`config.mk`:
```
export PLATFORM = ihp-sg13g2
export DESIGN_NAME = therm_n1_load_store_unit
export DESIGN_NICKNAME = d
export VERILOG_FILES = /design/src/rtl/therm_n1_load_store_unit.sv
export SDC_FILE = /design/constraint.sdc
export NUM_CORES = 1
export LEC_CHECK = 0
export BUFFER_PORTS_ARGS = -buffer_cell sg13g2_buf_2
export CORE_ASPECT_RATIO = 0.7
export CORE_MARGIN = 18
export CORE_UTILIZATION = 50
export CTS_CLUSTER_SIZE = 6
export DETAILED_ROUTE_END_ITERATION = 8
export PLACE_DENSITY = 0.75
export SYNTH_ARGS = -nofsm -noshare
export SYNTH_HDL_FRONTEND = slang
export SYNTH_SLANG_ARGS = --single-unit
export TNS_END_PERCENT = 30
```
`constraint.sdc`:
```
create_clock -name clock -period 2.4 [get_ports clock]
set_input_delay 0.48 -clock clock [delete_from_list [all_inputs] [get_ports clock]]
set_output_delay 0.48 -clock clock [all_outputs]
set_load 0.01 [all_outputs]
```
`src/rtl/therm_n1_load_store_unit.sv`:
```
// ThermN1 load/store unit: one aligned, byte-enabled memory access per request,
// with load lane extraction and sign/zero extension. Misaligned or illegal ops never touch memory.
module therm_n1_load_store_unit #(
    parameter int XLEN           = 64,
    parameter int ADDR_WIDTH     = 64,
    parameter int RD_WIDTH       = 5,
    parameter int ALLOW_MISALIGN = 0
) (
    input  logic                  clock,
    input  logic                  reset,
    input  logic                  req_valid,
    output logic                  req_ready,
    input  logic                  req_is_store,
    input  logic [2:0]            req_funct3,
    input  logic [ADDR_WIDTH-1:0] req_base,
    input  logic [ADDR_WIDTH-1:0] req_offset,
    input  logic [XLEN-1:0]       req_store_data,
    input  logic [RD_WIDTH-1:0]   req_rd,
    output logic [ADDR_WIDTH-1:0] mem_address,
    output logic                  mem_chip_enable,
    output logic                  mem_write_enable,
    output logic [XLEN/8-1:0]     mem_byte_enable,
    output logic [XLEN-1:0]       mem_data_store,
    input  logic [XLEN-1:0]       mem_data_load,
    input  logic                  mem_ready,
    output logic                  resp_valid,
    input  logic                  resp_ready,
    output logic [RD_WIDTH-1:0]   resp_rd,
    output logic [XLEN-1:0]       resp_data,
    output logic                  resp_error
);
    localparam int BW   = XLEN / 8;
    localparam int OFFW = $clog2(BW);

    typedef enum logic [1:0] {IDLE, ACCESS, RESPOND} state_t;

    typedef struct packed {
        logic                is_store;
        logic                zext;
        logic [1:0]          size;
        logic [OFFW-1:0]     off;
        logic [RD_WIDTH-1:0] rd;
    } op_t;

    state_t          state, state_next;
    op_t             op_q;
    logic [XLEN-1:0] raw_q;

    logic                  accept;
    logic [ADDR_WIDTH-1:0] ea;
    logic [1:0]            size;
    logic [OFFW-1:0]       off;
    logic                  misalign;
    logic                  illegal;
    logic                  reject;
    logic [BW:0]           lane_span;

    function automatic logic [XLEN-1:0] extend(input logic [XLEN-1:0] raw,
                                               input logic [1:0] sz, input logic zx);
        case (sz)
            2'b00:   return zx ? XLEN'(raw[7:0])  : XLEN'($signed(raw[7:0]));
            2'b01:   return zx ? XLEN'(raw[15:0]) : XLEN'($signed(raw[15:0]));
            2'b10:   return zx ? XLEN'(raw[31:0]) : XLEN'($signed(raw[31:0]));
            default: return raw;
        endcase
    endfunction

    always_comb begin
        accept = req_valid && req_ready;
        ea     = req_base + req_offset;
        size   = req_funct3[1:0];
        off    = ea[OFFW-1:0];
        case (size)
            2'b00:   misalign = 1'b0;
            2'b01:   misalign = ea[0];
            2'b10:   misalign = |ea[1:0];
            default: misalign = |ea[2:0];
        endcase
        // Zero-extension is meaningless for full-width loads and for any store.
        illegal = (size == 2'b11 && XLEN == 32) ||
                  (req_funct3[2] && (req_is_store || size == 2'b11 ||
                                     (size == 2'b10 && XLEN == 32)));
        reject    = misalign || illegal;
        lane_span = ((BW+1)'(1) << (4'd1 << size)) - (BW+1)'(1);
    end

    always_ff @(posedge clock) begin
        if (reset) state <= IDLE;
        else       state <= state_next;
    end

    always_comb begin
        state_next = state;
        req_ready  = (state == IDLE) && !reset;
        case (state)
            IDLE:    if (accept) state_next = reject ? RESPOND : ACCESS;
            ACCESS:  if (mem_ready) state_next = RESPOND;
            RESPOND: if (resp_valid && resp_ready) state_next = IDLE;
            default: state_next = IDLE;
        endcase
    end

    always_ff @(posedge clock) begin
        if (reset) begin
            op_q             <= '0;
            raw_q            <= '0;
            mem_address      <= '0;
            mem_chip_enable  <= 1'b0;
            mem_write_enable <= 1'b0;
            mem_byte_enable  <= '0;
            mem_data_store   <= '0;
            resp_valid       <= 1'b0;
            resp_rd          <= '0;
            resp_data        <= '0;
            resp_error       <= 1'b0;
        end else begin
            case (state)
                IDLE: if (accept) begin
                    op_q       <= '{is_store: req_is_store, zext: req_funct3[2],
                                    size: size, off: off, rd: req_rd};
                    raw_q      <= '0;
                    resp_error <= reject;
                    if (!reject) begin
                        mem_chip_enable  <= 1'b1;
                        mem_write_enable <= req_is_store;
                        mem_address      <= {ea[ADDR_WIDTH-1:OFFW], {OFFW{1'b0}}};
                        mem_byte_enable  <= lane_span[BW-1:0] << off;
                        mem_data_store   <= req_store_data << {off, 3'b000};
                    end
                end
                ACCESS: if (mem_ready) begin
                    raw_q            <= mem_data_load >> {op_q.off, 3'b000};
                    mem_chip_enable  <= 1'b0;
                    mem_write_enable <= 1'b0;
                    mem_byte_enable  <= '0;
                end
                RESPOND: begin
                    // First RESPOND cycle forms the result; it is then held until accepted.
                    if (!resp_valid) begin
                        resp_valid <= 1'b1;
                        resp_rd    <= op_q.is_store ? '0 : op_q.rd;
                        resp_data  <= (resp_error || op_q.is_store) ? '0
                                      : extend(raw_q, op_q.size, op_q.zext);
                    end else if (resp_ready) begin
                        resp_valid <= 1'b0;
                        resp_rd    <= '0;
                        resp_data  <= '0;
                        resp_error <= 1'b0;
                    end
                end
                default: ;
            endcase
        end
    end
endmodule
```
---- Word-level counts from Yosys, hierarchy flattened ----
Index checks and enable logic that the tools add are counted.
word-level totals
  register bits ........................... 284
  output and inout port bits .............. 210
  input port bits ......................... 270
cells by class
  reduce and logical (&&, ||, !) cells .... 22
  shifts and indexed selects .............. 5
  equality and inequality tests ........... 14
  bitwise logic cells ..................... 1
  mux-type cells .......................... 36
  add/sub/neg operators ................... 2
operator list
  operator                                                            number
  64-bit two-way mux                                                  8
  64-bit one-hot mux with 3 select lines                              1
  64-bit one-hot mux with 2 select lines                              1
  64-bit adder                                                        1
  64-bit by 6-bit << shifter with 64-bit output                       1
  64-bit by 6-bit >> shifter with 64-bit output                       1
  8-bit two-way mux                                                   3
  8-bit one-hot mux with 2 select lines                               1
  5-bit two-way mux                                                   3
  2-bit inequality test, second input constant                        6
  1-bit two-way mux                                                   10
  3-bit AND reduction                                                 3
  2-bit == test, second input constant                                4
  2-bit two-way mux                                                   4
  4-bit AND reduction                                                 2
  1-bit by 4-bit << shifter with 8-bit output, first input constant   1
  8-bit by 3-bit << shifter with 8-bit output                         1
  8-bit by 2-bit subtractor with 8-bit output, second input constant  1
  2-bit by 1-bit == test with 1-bit output, second input constant     3
  2-bit logical NOT                                                   3
  1-bit one-hot mux with 2 select lines                               3
  2-bit one-hot mux with 3 select lines                               1
  1-bit logical AND                                                   4
  2-bit AND reduction                                                 2
  other kinds (9)                                                     12

---- Longest topological paths before layout ----
Gate-level depths: netlist (run 1).
  depth in word-level cells ............... 7
  gate-level depth with buffers ........... 17

---- Worst setup path after synthesis (run 1) ----
Ideal clock, no wire load.
  path kind ............................... input to register
  start ................................... input req_base[2]
  end ..................................... register mem_address[63]
  buffers on the path ..................... 3
  library setup time ...................... 126 ps
  cell stages on the path ................. 16
  arrival ................................. 2136 ps
  setup slack ............................. 138 ps
  cells stage by stage .................... buf_2 > or2_1 > buf_1 > a21oi_1 > a22oi_1 > o21ai_1 > a221oi_1 > or3_2 > nand3_1 > nand4_1 > buf_2 > a221oi_1 > nor2_1 > a221oi_1 > xnor2_1 > o21ai_1
between the ends
  cells in the longest elaborated chain, start to end .. 6
ends and longest elaborated chain
  what                                   line  source
  start, declared                        15    input logic [ADDR_WIDTH-1:0] req_base,
  64-bit adder *                         70    ea = req_base + req_offset;
  3-bit OR reduction                     77    default: misalign = |ea[2:0];
  1-bit one-hot mux with 3 select lines  73    case (size)
  1-bit logical OR                       83    reject = misalign || illegal;
  1-bit NOT (no source line)             -
  3-bit AND reduction (no source line)   -
  end signal, assigned                   126   mem_address <= {ea[ADDR_WIDTH-1:OFFW], {OFFW{1'b0}}};
  end, declared                          19    output logic [ADDR_WIDTH-1:0] mem_address,
Mark *: on every way between the ends. The rest lies on a longest branch, timed or not.
A chain may end at the register's enable or synchronous reset.

---- Worst setup path in the final report (run 1) ----
  start ................................... input req_base[5]
  end ..................................... register mem_address[5]
between the ends
  cells in the longest elaborated chain, start to end .. 1
ends and longest elaborated chain
  what          line
  64-bit adder  70
No other way between the ends.

==> results by stage, run 1 <==
Outcome:
- The run finished, with violations left.
- The final reports fail on setup timing.

Clock tree:
- The insertion delay to the later sink of the worst-skew pair is 0.28 ns.
- The CTS tree is done.
- The longest clock path from root to sink contains 3 buffers.
- The clock slew seen by the registers of the worst setup and hold paths is 0.02 ns.
- The H-tree generated during clock tree synthesis spans 3 levels.
- Clock tree synthesis found a total of 284 sinks.
- The number of hold buffers added after CTS is 0.
- The tree is rooted in a buf_16.
- The CTS buffer count is 57.

Worst setup path:
- STA classifies the critical path endpoint as a flip-flop.
- The critical path crosses 28 cells after its start point.
- The critical path is of the in -> reg type.
- In this run the critical register-to-register path is launched from state[1].
- The worst setup slack for register-to-register paths is 0.57 ns.
- On the critical path, the stage with the largest delay is an instance of xor2_1.
- The number of buffers and inverters on the critical path is 24.
- The endpoint of the lowest-slack register-to-register path is resp_data[22].
- The kind of cell with the highest combined delay along the critical path is buffers and inverters.
- On the worst path, the slowest cell contributes a delay of 0.19 ns.
- Data on the critical path is required at its endpoint by 2.55 ns.
- The maximum fanout along the worst path is 5.
- In this design, the critical path's most frequently occurring cell is buf_1.
- The worst setup path is launched from an input port.
- The arrival time reported for the critical path endpoint is 2.70 ns.
- The logic depth of the worst register-to-register path is 7.

Global routing:
- The number of global-route vias before repair came to 20290.
- Global routing used 14.12% of the available tracks.
- Entering global routing, the biggest net connects 9 pins.
- The initial antenna violation count is 0.
- The Metal3 layer usage reported by global route is 24.30%.
- The highest-utilization routing layer at the global route stage is Metal2.
- The first global-routing pass estimated 149800 um of wire.
- The Metal4 layer usage reported by global route is 1.073%.
- The Metal2 track demand over resource is 32.07%.
- The remaining global-route overflow is 0.

Detailed routing:
- The iteration count of the initial detailed-routing pass is 5.
- The total number of vias is 20510.
- After detailed routing, the number of remaining DRC violations is 0.
- The wire length after detailed routing is 103200 um.
- Dividing the detail-routed wire length by the instance count gives 30.90 um.
- The number of nets with antenna violations after detailed routing is 0.
- The number of DRC markers in iteration 0 is 1496.
- The vias per cell is 6.143.

Place:
- The number of placed instances with taps included is 3252.
- The wire-length estimate of the detail-placed layout is 85830 um.
- The placement-stage worst setup slack is -0.2131 ns.
- The number of buffers added on ports is 476.
- The last weighted congestion value of the routability-driven placer is 0.6176.

Finish:
- The number of antenna diodes in the final layout is 0.
- The total number of nets in the final design is 3609.
- The top cell types in the final layout, fill and taps aside, are buf_2, buf_1, a21oi_1.
- The synthesis-to-layout area growth is 27.98%.
- Once layout is complete, the cells apart from fillers number 3338.
- The layout cell share with drive strength beyond 1 is 17.26%.
- The leading cell type in the layout, fill and taps excluded is buf_2.

Floorplan:
- The die covers 91420 sq um.
- The tap cell instance count is 0.
- The y dimension of the die is 258.4 um.
- The effective utilization at floorplan is 50.80%.
- After floorplanning, the core was divided into 58 placement rows.
- The chip width is 353.8 um.
- The core region is 69560 sq um.
- The total I/O pin count is 480.

Timing:
- The minimum setup slack in the final design is -0.1549 ns.
- The worst pin sits at a relative slew slack of 78.23%.
- The final critical path takes up 106.5% of the cycle.
- The final count of negative-setup-slack endpoints is 1.
- The count of final max-slew check failures was 0.
- For this run, the top clock speed supported by timing is 391.4 MHz.
- The number of max-fanout violations in the final report is 0.
- Setup repair after global routing could not meet its margin everywhere.
- The clock period minus final worst setup slack is 2.555 ns.
- Setup total negative slack on the finished layout was measured at -0.1549 ns.
- The transition time of the tightest slew-check pin is 0.5459 ns.
- Hold is met by 0.2813 ns.
- Across the routed clock network, the largest skew measured is 0.007383 ns.
- The final hold violation count is 0.

Logic synthesis:
- The netlist area before placement is 35340 sq um.
- Synthesis handed over a netlist of 2437 instances.
- The proportion of synthesized chip area in sequential cells is 39.37%.
- The number of different library cells used by synthesis comes to 38.
- Among all flip-flop cells after synthesis, the most frequent one is dfrbpq_1.
- The number of synthesis warnings is 1.
- After synthesis the netlist holds a flip-flop and latch count of 284.
- The synthesized area per cell is 14.50 sq um.

Hold path:
- Counting instances, the worst hold path has a depth of 2.
- The startpoint identified for the worst hold timing path is resp_data[60].
- The worst hold path class is reg -> reg.
- The worst hold path terminates at resp_data[60].

Power:
- Power spread over the standard cell area amounts to 309.8 nW/um^2.
- In this run the static leakage power is 1.783 uW.
- Summed over all nets, the switching power comes to 2985 uW.
- After layout, the design draws a total of 14010 uW.
- The worst IR drop on VDD is 5.723 mV.
- The part of the total power dissipated in combinational logic is 16.3%.
- Sequential cells account for 47.4% of the total power.
- The internal power of the cells totals 11020 uW.
- The clock network power share is 36.3%.
- The switching part of the total is 21.31%.

Job:
- Max-cap violations in this run came to 0.
## metrics by stage
| stage | utilization, % | area (sq um) |
|---|---|---|
| after floorplan | - | 37410 |
| after global placement | 60.80 | 42300 |
| after detailed placement | 60.82 | 42310 |
| after CTS | 64.56 | 44910 |
| after global routing | 65.02 | 45230 |
| final | 65.02 | 45230 |
## worst reg2reg max path, stage by stage (launching register included)
cell and delay (ns):
dfrbpq_1 0.20, buf_1 0.16, nand2b_1 0.14, nor2b_1 0.28, nand3_1 0.34, buf_2 0.23
buf_1 0.20, o21ai_1 0.14
## area by class of cell
class / count / area [sq um]
multi-input cells: 1798 / 18880
repair buffers: 858 / 7461
fillers: 3629 / 24330
flip-flops and latches: 284 / 13910
clock inverters: 1 / 10.89
inverters: 53 / 288.5
clock buffers: 57 / 2586
tie cells: 287 / 2083
## power groups by stage
stage	clock (uW)	combinational, uW	sequential (uW)
after floorplan	0	1460	6680
after global placement	0	2130	6690
after detailed placement	0	2190	6690
after CTS	5090	2200	6640
after global routing	5300	2460	6650
final	5080	2290	6640
## Yosys cell counts (all sizes together) (61+ instances only)
cell type	count	area, sq um
nand2	278	2021
mux2	68	1234
dfrbpq	284	13910
a22oi	70	759.4
nor3	97	887.2
and2	66	600.6
xnor2	61	885.4
xor2	64	929.0
nand3	96	870.9
o21ai	197	1787
buf	300	2261
nor2	259	1883
a21oi	297	2700
## flip-flops by register name, summed over array words and instances (netlist names), 2 cells and up
name and cells:
resp_rd 5, mem_address 61, resp_data 64, op_q 12, mem_data_store 64, state 2, raw_q 64, mem_byte_enable 8
## worst max path at each step
stage | start | end
after detailed placement | req_base[5] | mem_address[63]
after global routing | req_base[5] | mem_address[5]
after CTS | req_base[5] | mem_address[63]
after floorplan | req_base[2] | mem_address[63]
after global placement | req_base[5] | mem_address[63]
final | req_base[5] | mem_address[5]
## layer usage
layer   wire length, um  up-vias
Metal3            48900      837
Metal2            47990     9488
Metal4             6111       24
Metal1                -    10160
Metal5              150        -
## timing repair
action                     4_1_cts  5_1_grt
resized for setup                0       10
setup buffers                    0       28
setup endpoints to repair        0       10
## kinds of logic after synthesis
group                     synth area share [%]
DFF                                      39.37
AOI/OAI and AO/OA                        17.53
xor gates and xnor gates                 5.135
and+or+nand+nor                          21.18
other                                  0.04108
buffers and inverters                    7.214
muxes                                    9.530
Note: power is estimated with default switching activity, not from simulation.
==> run 2, diff against run 1 <==
CORE_MARGIN = 17   (was 18)
SETUP_SLACK_MARGIN = 0.02   (was default)
==> results by stage, run 2 (synthesis results as in run 1) <==
Clock tree:
- In this run the number of H-tree levels came out at 3.
- The buffer cell driving the clock tree root is buf_16.
- The clock reaches the later pin of the worst-skew pair after 0.28 ns.
- TritonCTS built the clock tree.
- The CTS buffer count is 57.
- The number of buffers on the longest clock path is 3.
- Hold repair after CTS inserted 0 buffers.
- After clock tree synthesis, the clock-pin slew on the worst setup and hold paths is 0.02 ns.
- Counting every sink on the clock net gives 284.

Worst setup path:
- The data required time at the worst endpoint is 2.56 ns.
- The worst setup path is captured at a flip-flop.
- The logic depth of the worst register-to-register path is 9.
- The worst register-to-register path ends at raw_q[18].
- Along the worst path, the maximum fanout reaches 5.
- The arrival time reported for the critical path endpoint is 2.49 ns.
- The critical path in this run is classified as in -> reg.
- The startpoint of the lowest-slack register-to-register path is state[1].
- The worst setup slack for register-to-register paths is 0.57 ns.
- The startpoint kind of the worst setup timing path is an input port.

Finish:
- The utilization of the core after routing is 64.48%.
- The area of combinational cells with multiple inputs is 18880 sq um.
- The largest registers in the layout are mem_data_store x64, raw_q x64, resp_data x64.
- Fill cells in the final layout number 3646.
- At the end of the flow, the number of nets in the layout was 3585.
- Compared with the post-synthesis result, the final layout area differs by 26.91%.
- Registers take 13910 sq um.
- The final antenna diode count is 0.
- Leaving out fill and tap cells, the most frequent cells in the layout are buf_2, buf_1, a21oi_1.
- The design area is 44850 sq um.
- The leading cell type in the layout, fill and taps excluded is buf_2.
- In the final layout, the share of cells above drive strength 1 is 17.47%.

Floorplan:
- Measured along the y axis, the die boundary spans 256.4 um.
- The die covers 90200 sq um.
- The design received a total of 0 well taps at floorplan.
- Row generation in the floorplan step produced 58 rows.
- For this configuration, the core starts out at a cell density of 50.80%.
- The chip width is 351.8 um.
- The placeable core region is 69560 sq um.
- The total I/O pin count is 480.

Timing:
- The final count of negative-setup-slack endpoints is 0.
- The setup total negative slack is 0 ns.
- The transition time of the tightest slew-check pin is 0.5554 ns.
- Based on the critical path, the design can be clocked at up to 428.7 MHz.
- Setup repair after global routing could not meet its margin everywhere.
- The number of max-fanout violations in the final report was 0.
- The final hold violation count is 0.
- The worst hold slack is 0.2791 ns.
- The final cycle utilization of the critical path is 97.19%.
- The clock period minus final worst setup slack is 2.332 ns.
- For the final database, setup skew stands at 0.005499 ns.
- The count of final max-slew check failures is 0.
- The worst-case headroom to the max-slew limit is 77.85%.
- The worst path meets setup with 0.06751 ns of slack.

Global routing:
- For this run, the total global-route usage over all layers was measured as 14.29%.
- The maximum number of pins on one net before global-route repair is 9.
- The number of global-route vias before repair is 20570.
- The first global-routing pass estimated 150100 um of wire.
- The initial antenna violation count was 0.
- The remaining global-route overflow is 0.

Outcome:
- The flow ran to the end, and the final reports show no timing, DRC or antenna violations.

Hold path:
- Along the worst hold path, the cell count comes to 2.
- The start point of the worst hold path is resp_data[28].
- The sink of the worst hold path is resp_data[28].
- The worst hold path belongs to the class reg -> reg.

Place:
- The number of buffers added on ports is 476.
- The placement-stage cell area is 42160 sq um.
- Timing analysis after detailed placement gives a worst setup slack of -0.2036 ns.
- Routability-driven placement finished with a final weighted congestion of 0.6059.
- The detailed-placement wirelength estimate is 85840 um.

Power:
- The static leakage power is 1.799 uW.
- Of the total power, the clock network draws 36.4%.
- The analysis attributes to net switching a power of 3004 uW.
- Across the VDD grid, the largest voltage drop is 5.184 mV.
- The proportion of power drawn by flip-flops and latches is 47.4%.
- The internal power consumption is 11000 uW.
- Power spread over the standard cell area amounts to 312.3 nW/um^2.
- Net switching is 21.45% of the power.
- The part of the total power dissipated in combinational logic is 16.2%.

Detailed routing:
- The number of DRC markers in iteration 0 is 1414.
- In the routed design, unresolved DRC markers number 0.
- The final route contains 20500 vias.
- In the routed layout, each cell is associated on average with a via count of 6.187.
- The detailed-route wire length per cell is 31.01 um.
- The wire length after detailed routing is 102800 um.
- The number of nets with antenna violations after detailed routing is 0.
- The pre-antenna-repair detailed-routing pass consisted of 5 iterations.

Job:
- The max-capacitance violation count is 0.
## run 2: routing by layer
metal	part of all wire, %	GRT usage, %	wire length (um)
Metal2	47	32.29	48200
Metal3	47	24.68	48660
Metal5	0.28	0.05700	287
Metal4	5.5	0.8945	5641
## run 2: power groups by stage
stage	sequential [uW]	clock, uW	combinational (uW)
6_report	6640	5100	2260
4_1_cts	6640	5110	2190
5_1_grt	6650	5290	2440
2_1_floorplan	6680	0	1460
3_5_place_dp	6690	0	2180
3_3_place_gp	6690	0	2120
## run 2: layout make-up
type / instances / share of cell area, %
repair buffers: 834 / 15.82
multi-input cells: 1798 / 42.08
clock buffers: 57 / 5.765
clock inverters: 1 / 0.02427
inverters: 53 / 0.6432
flip-flops and latches: 284 / 31.02
tie cells: 287 / 4.644
## run 2: worst max path at each step
stage	endpoint	cells past startpoint	start
4_1_cts	mem_address[57]	15	req_base[5]
5_1_grt	mem_address[62]	17	req_base[5]
3_3_place_gp	mem_address[57]	15	req_base[5]
6_report	mem_address[62]	17	req_base[5]
2_1_floorplan	mem_address[63]	16	req_base[2]
3_5_place_dp	mem_address[40]	16	req_base[5]
## run 2: worst max-delay path: stages
cell,delay (ns)
buf_2,0.07
xor2_1,0.20
buf_1,0.12
nand4_1,0.13
a22oi_1,0.14
o21ai_1,0.16
a221oi_1,0.20
buf_2,0.12
or3_2,0.11
nand3_1,0.09
nand4_1,0.09
buf_2,0.11
a21oi_2,0.08
o21ai_1,0.16
buf_1,0.11
a21o_1,0.10
nor2_1,0.03
## run 2: what timing repair did
item                                   in CTS  in global routing
gates resized for setup                     0                  4
endpoints found under the hold margin       0                  0
setup buffers                               0                  9
setup endpoints to repair                   0                 10
## run 2: per-stage QoR
step	cells	power, uW
after global placement	3247	8809
after global routing	3314	14380
final	3314	14010
after detailed placement	3247	8867
after floorplan	2722	8133
after CTS	3305	13950
==> run 3, diff against run 2 <==
CORE_UTILIZATION = 57   (was 50)
PLACE_DENSITY = 0.84   (was 0.75)
==> results by stage, run 3 (synthesis results as in run 1) <==
Power:
- The static leakage power is 1.284 uW.
- The clock network is responsible for 36.3% of the overall power.
- The total net switching power is 2962 uW.
- The internal power of the cells totals 11000 uW.
- Of the total power, combinational logic draws 16.2%.
- Power spread over the standard cell area amounts to 311.0 nW/um^2.
- The proportion of power drawn by flip-flops and latches is 47.6%.
- IR analysis of the VDD net gives a maximum drop of 12.18 mV.
- Net switching is 21.21% of the power.
- The completed layout was analyzed and its total power is 13960 uW.

Finish:
- Excluding fillers, the count of instances in the completed layout stands at 3307.
- The number of filler cells placed in the layout is 2726.
- The layout cell share with drive strength beyond 1 is 17.48%.
- The number of antenna diodes in the final layout is 0.
- In the final layout, the registers with the most flip-flops are mem_data_store x64, raw_q x64, resp_data x64.
- The final layout contains 3578 nets.
- The sequential standard cell area is 13910 sq um.
- The utilization of the core after routing is 74.05%.
- The library cells used most frequently in the layout, excluding fill and tap cells, are buf_2, buf_1, a21oi_1.
- Relative to the synthesized area, the layout overhead comes to 27.08%.
- The area of combinational cells with multiple inputs is 18890 sq um.
- The leading cell type in the layout, fill and taps excluded is buf_2.
- The finished cells cover 44910 sq um.

Global routing:
- The number of global-route vias before repair is 20390.
- After global routing the overflow that remains totals 0.
- The total routing resource utilization after global routing is 15.72%.
- The first-pass GRT wire length is 148800 um.
- The initial antenna violation count was 0.
- Entering global routing, the biggest net connects 9 pins.

Clock tree:
- The number of buffers on the longest clock path is 3.
- The CTS tree is done.
- The total clock sinks is 284.
- The insertion delay to the later sink of the worst-skew pair is 0.27 ns.
- The cell sitting at the root of the clock tree is a buf_16.
- The clock slew seen by the registers of the worst setup and hold paths is 0.02 ns.
- Clock tree synthesis inserted a total of 57 buffers.
- The number of hold buffers added after CTS is 0.
- The H-tree was split into 3 levels.

Detailed routing:
- The first detailed-routing pass took 7 iterations.
- Detailed routing placed a total of 46410 um of wire on Metal3.
- Across all layers, the routed design uses 20850 vias.
- The number of DRC markers in iteration 0 is 1678.
- After detailed routing, the average wire length per cell comes to 30.57 um.
- For this block, wires on Metal2 add up to 46710 um.
- The count of unresolved DRC violations after routing is 0.
- The uppermost signal routing layer after detailed routing is Metal5.
- The Metal4 wire length is 7224 um.
- The count of nets left with antenna violations once routing finished came out at 0.
- In the routed layout, each cell is associated on average with a via count of 6.305.
- The routed design has 101100 um of wire.

Worst setup path:
- Data on the critical path arrives at its endpoint at 2.49 ns.
- STA classifies the critical path endpoint as a flip-flop.
- The worst setup path is launched from an input port.
- The data required time at the worst endpoint is 2.55 ns.
- Among all stages on the critical path, the largest delay is contributed by xor2_1.
- The maximum fanout along the worst path is 5.
- The critical path is of the in -> reg type.
- The most numerous cell type found on the critical path is o21ai_1.
- For this run, the slowest stage of the critical path takes 0.21 ns.
- The critical path goes through buf_8, xor2_1, buf_1, buf_1, nand3_1, nor3_1, a221oi_1, a21o_2, a21o_1, a21oi_1, o21ai_1, a221oi_1, o21ai_1, nor2b_1, o21ai_1, and2_1.

Floorplan:
- The tap cell instance count is 0.
- The initial utilization of the core area, before any placement, comes to 58.27%.
- The die is 242.3 um tall.
- The cell row count is 54.
- The placeable core region is 60650 sq um.
- The total I/O pin count is 480.
- In this run the horizontal extent of the chip is 331.6 um.
- The floorplan step defined a die boundary enclosing 80360 sq um.

Place:
- The number of buffers added on ports is 476.
- The last weighted congestion value of the routability-driven placer is 0.6174.
- Once placement completed, the tool counted placed cells totaling 3236.
- After detailed placement, the total cell area comes to 42090 sq um.
- Detailed placement finished with a half-perimeter wire length of 84150 um.

Timing:
- The setup total negative slack is 0 ns.
- The number of max-fanout violations in the final report came to 0.
- Setup violations remaining at the end of the flow were counted as 0.
- The count of final max-slew check failures is 0.
- Setup repair after global routing could not meet its margin everywhere.
- The worst-case headroom to the max-slew limit is 77.47%.
- The setup clock skew after layout is 0.007200 ns.
- Subtracting the final worst setup slack from the clock period gives 2.338 ns.
- The transition time of the tightest slew-check pin is 0.5649 ns.
- The final cycle utilization of the critical path is 97.41%.
- The maximum frequency from static timing analysis is 427.7 MHz.
- The final hold violation count came to 0.

Outcome:
- The flow ran to the end, and the final reports show no timing, DRC or antenna violations.

Hold path:
- The worst hold path class is reg -> reg.

Job:
- The tool flagged a number of max-cap violations equal to 0.
[run 3: changes by cell type in the layout (fill, tap and decap cells not counted), sizes merged]
| cell | previous run | this run |
|---|---|---|
| buf | 891 | 884 |
[run 3: worst paths after layout]
check | start | end | slack [ns] | cells after the start
setup / recovery | req_base[5] | mem_address[57] | 0.06 | 16
hold / removal | resp_data[33] | resp_data[33] | 0.28 | 2
setup reg to reg | state[0] | raw_q[61] | 0.63 | 5
hold reg to reg | resp_data[33] | resp_data[33] | 0.28 | 2
[run 3: layout make-up]
| cell class | count | share of cell area [%] |
|---|---|---|
| clock inverters | 1 | 0.02424 |
| flip-flops and latches | 284 | 30.98 |
| inverters | 53 | 0.6424 |
| multi-input cells | 1798 | 42.07 |
| repair buffers | 827 | 15.89 |
| tie cells | 287 | 4.638 |
| clock buffers | 57 | 5.757 |
[run 3: through the flow]
step	hold slack, ns	setup slack (ns)
floorplan	0.2722	0.1378
global placement	0.2722	-0.1372
detailed placement	0.2766	-0.2626
CTS	0.2835	0.07688
global route	0.2949	-0.05145
finish	0.2834	0.06211
[run 3: timing repair]
item / in CTS / in global routing
setup buffers: 1 / 12
gates resized for setup: 0 / 15
setup endpoints to repair: 1 / 9
pin swaps: 2 / 21
[run 3: per-layer routing]
layer   track usage (%)  vias to the layer above
Metal5           0.2903                        -
Metal4            1.201                       42
Metal3            26.12                     1043
Metal2            36.51                     9669
Metal1                -                    10100
[run 3: critical path, delay by kind of cell]
kind,cells,cell delay (ns)
AOI/OAI and AO/OA,8,1.15
and+or+nand+nor,4,0.41
buffers and inverters,3,0.24
xor gates and xnor gates,1,0.21
[run 3: power by group through the flow]
stage | registers (uW) | clock network, uW | logic [uW]
after floorplan | 6680 | 0 | 1460
after global placement | 6680 | 0 | 2090
after CTS | 6640 | 5050 | 2170
after detailed placement | 6690 | 0 | 2160
after global routing | 6650 | 5230 | 2420
final | 6640 | 5060 | 2260
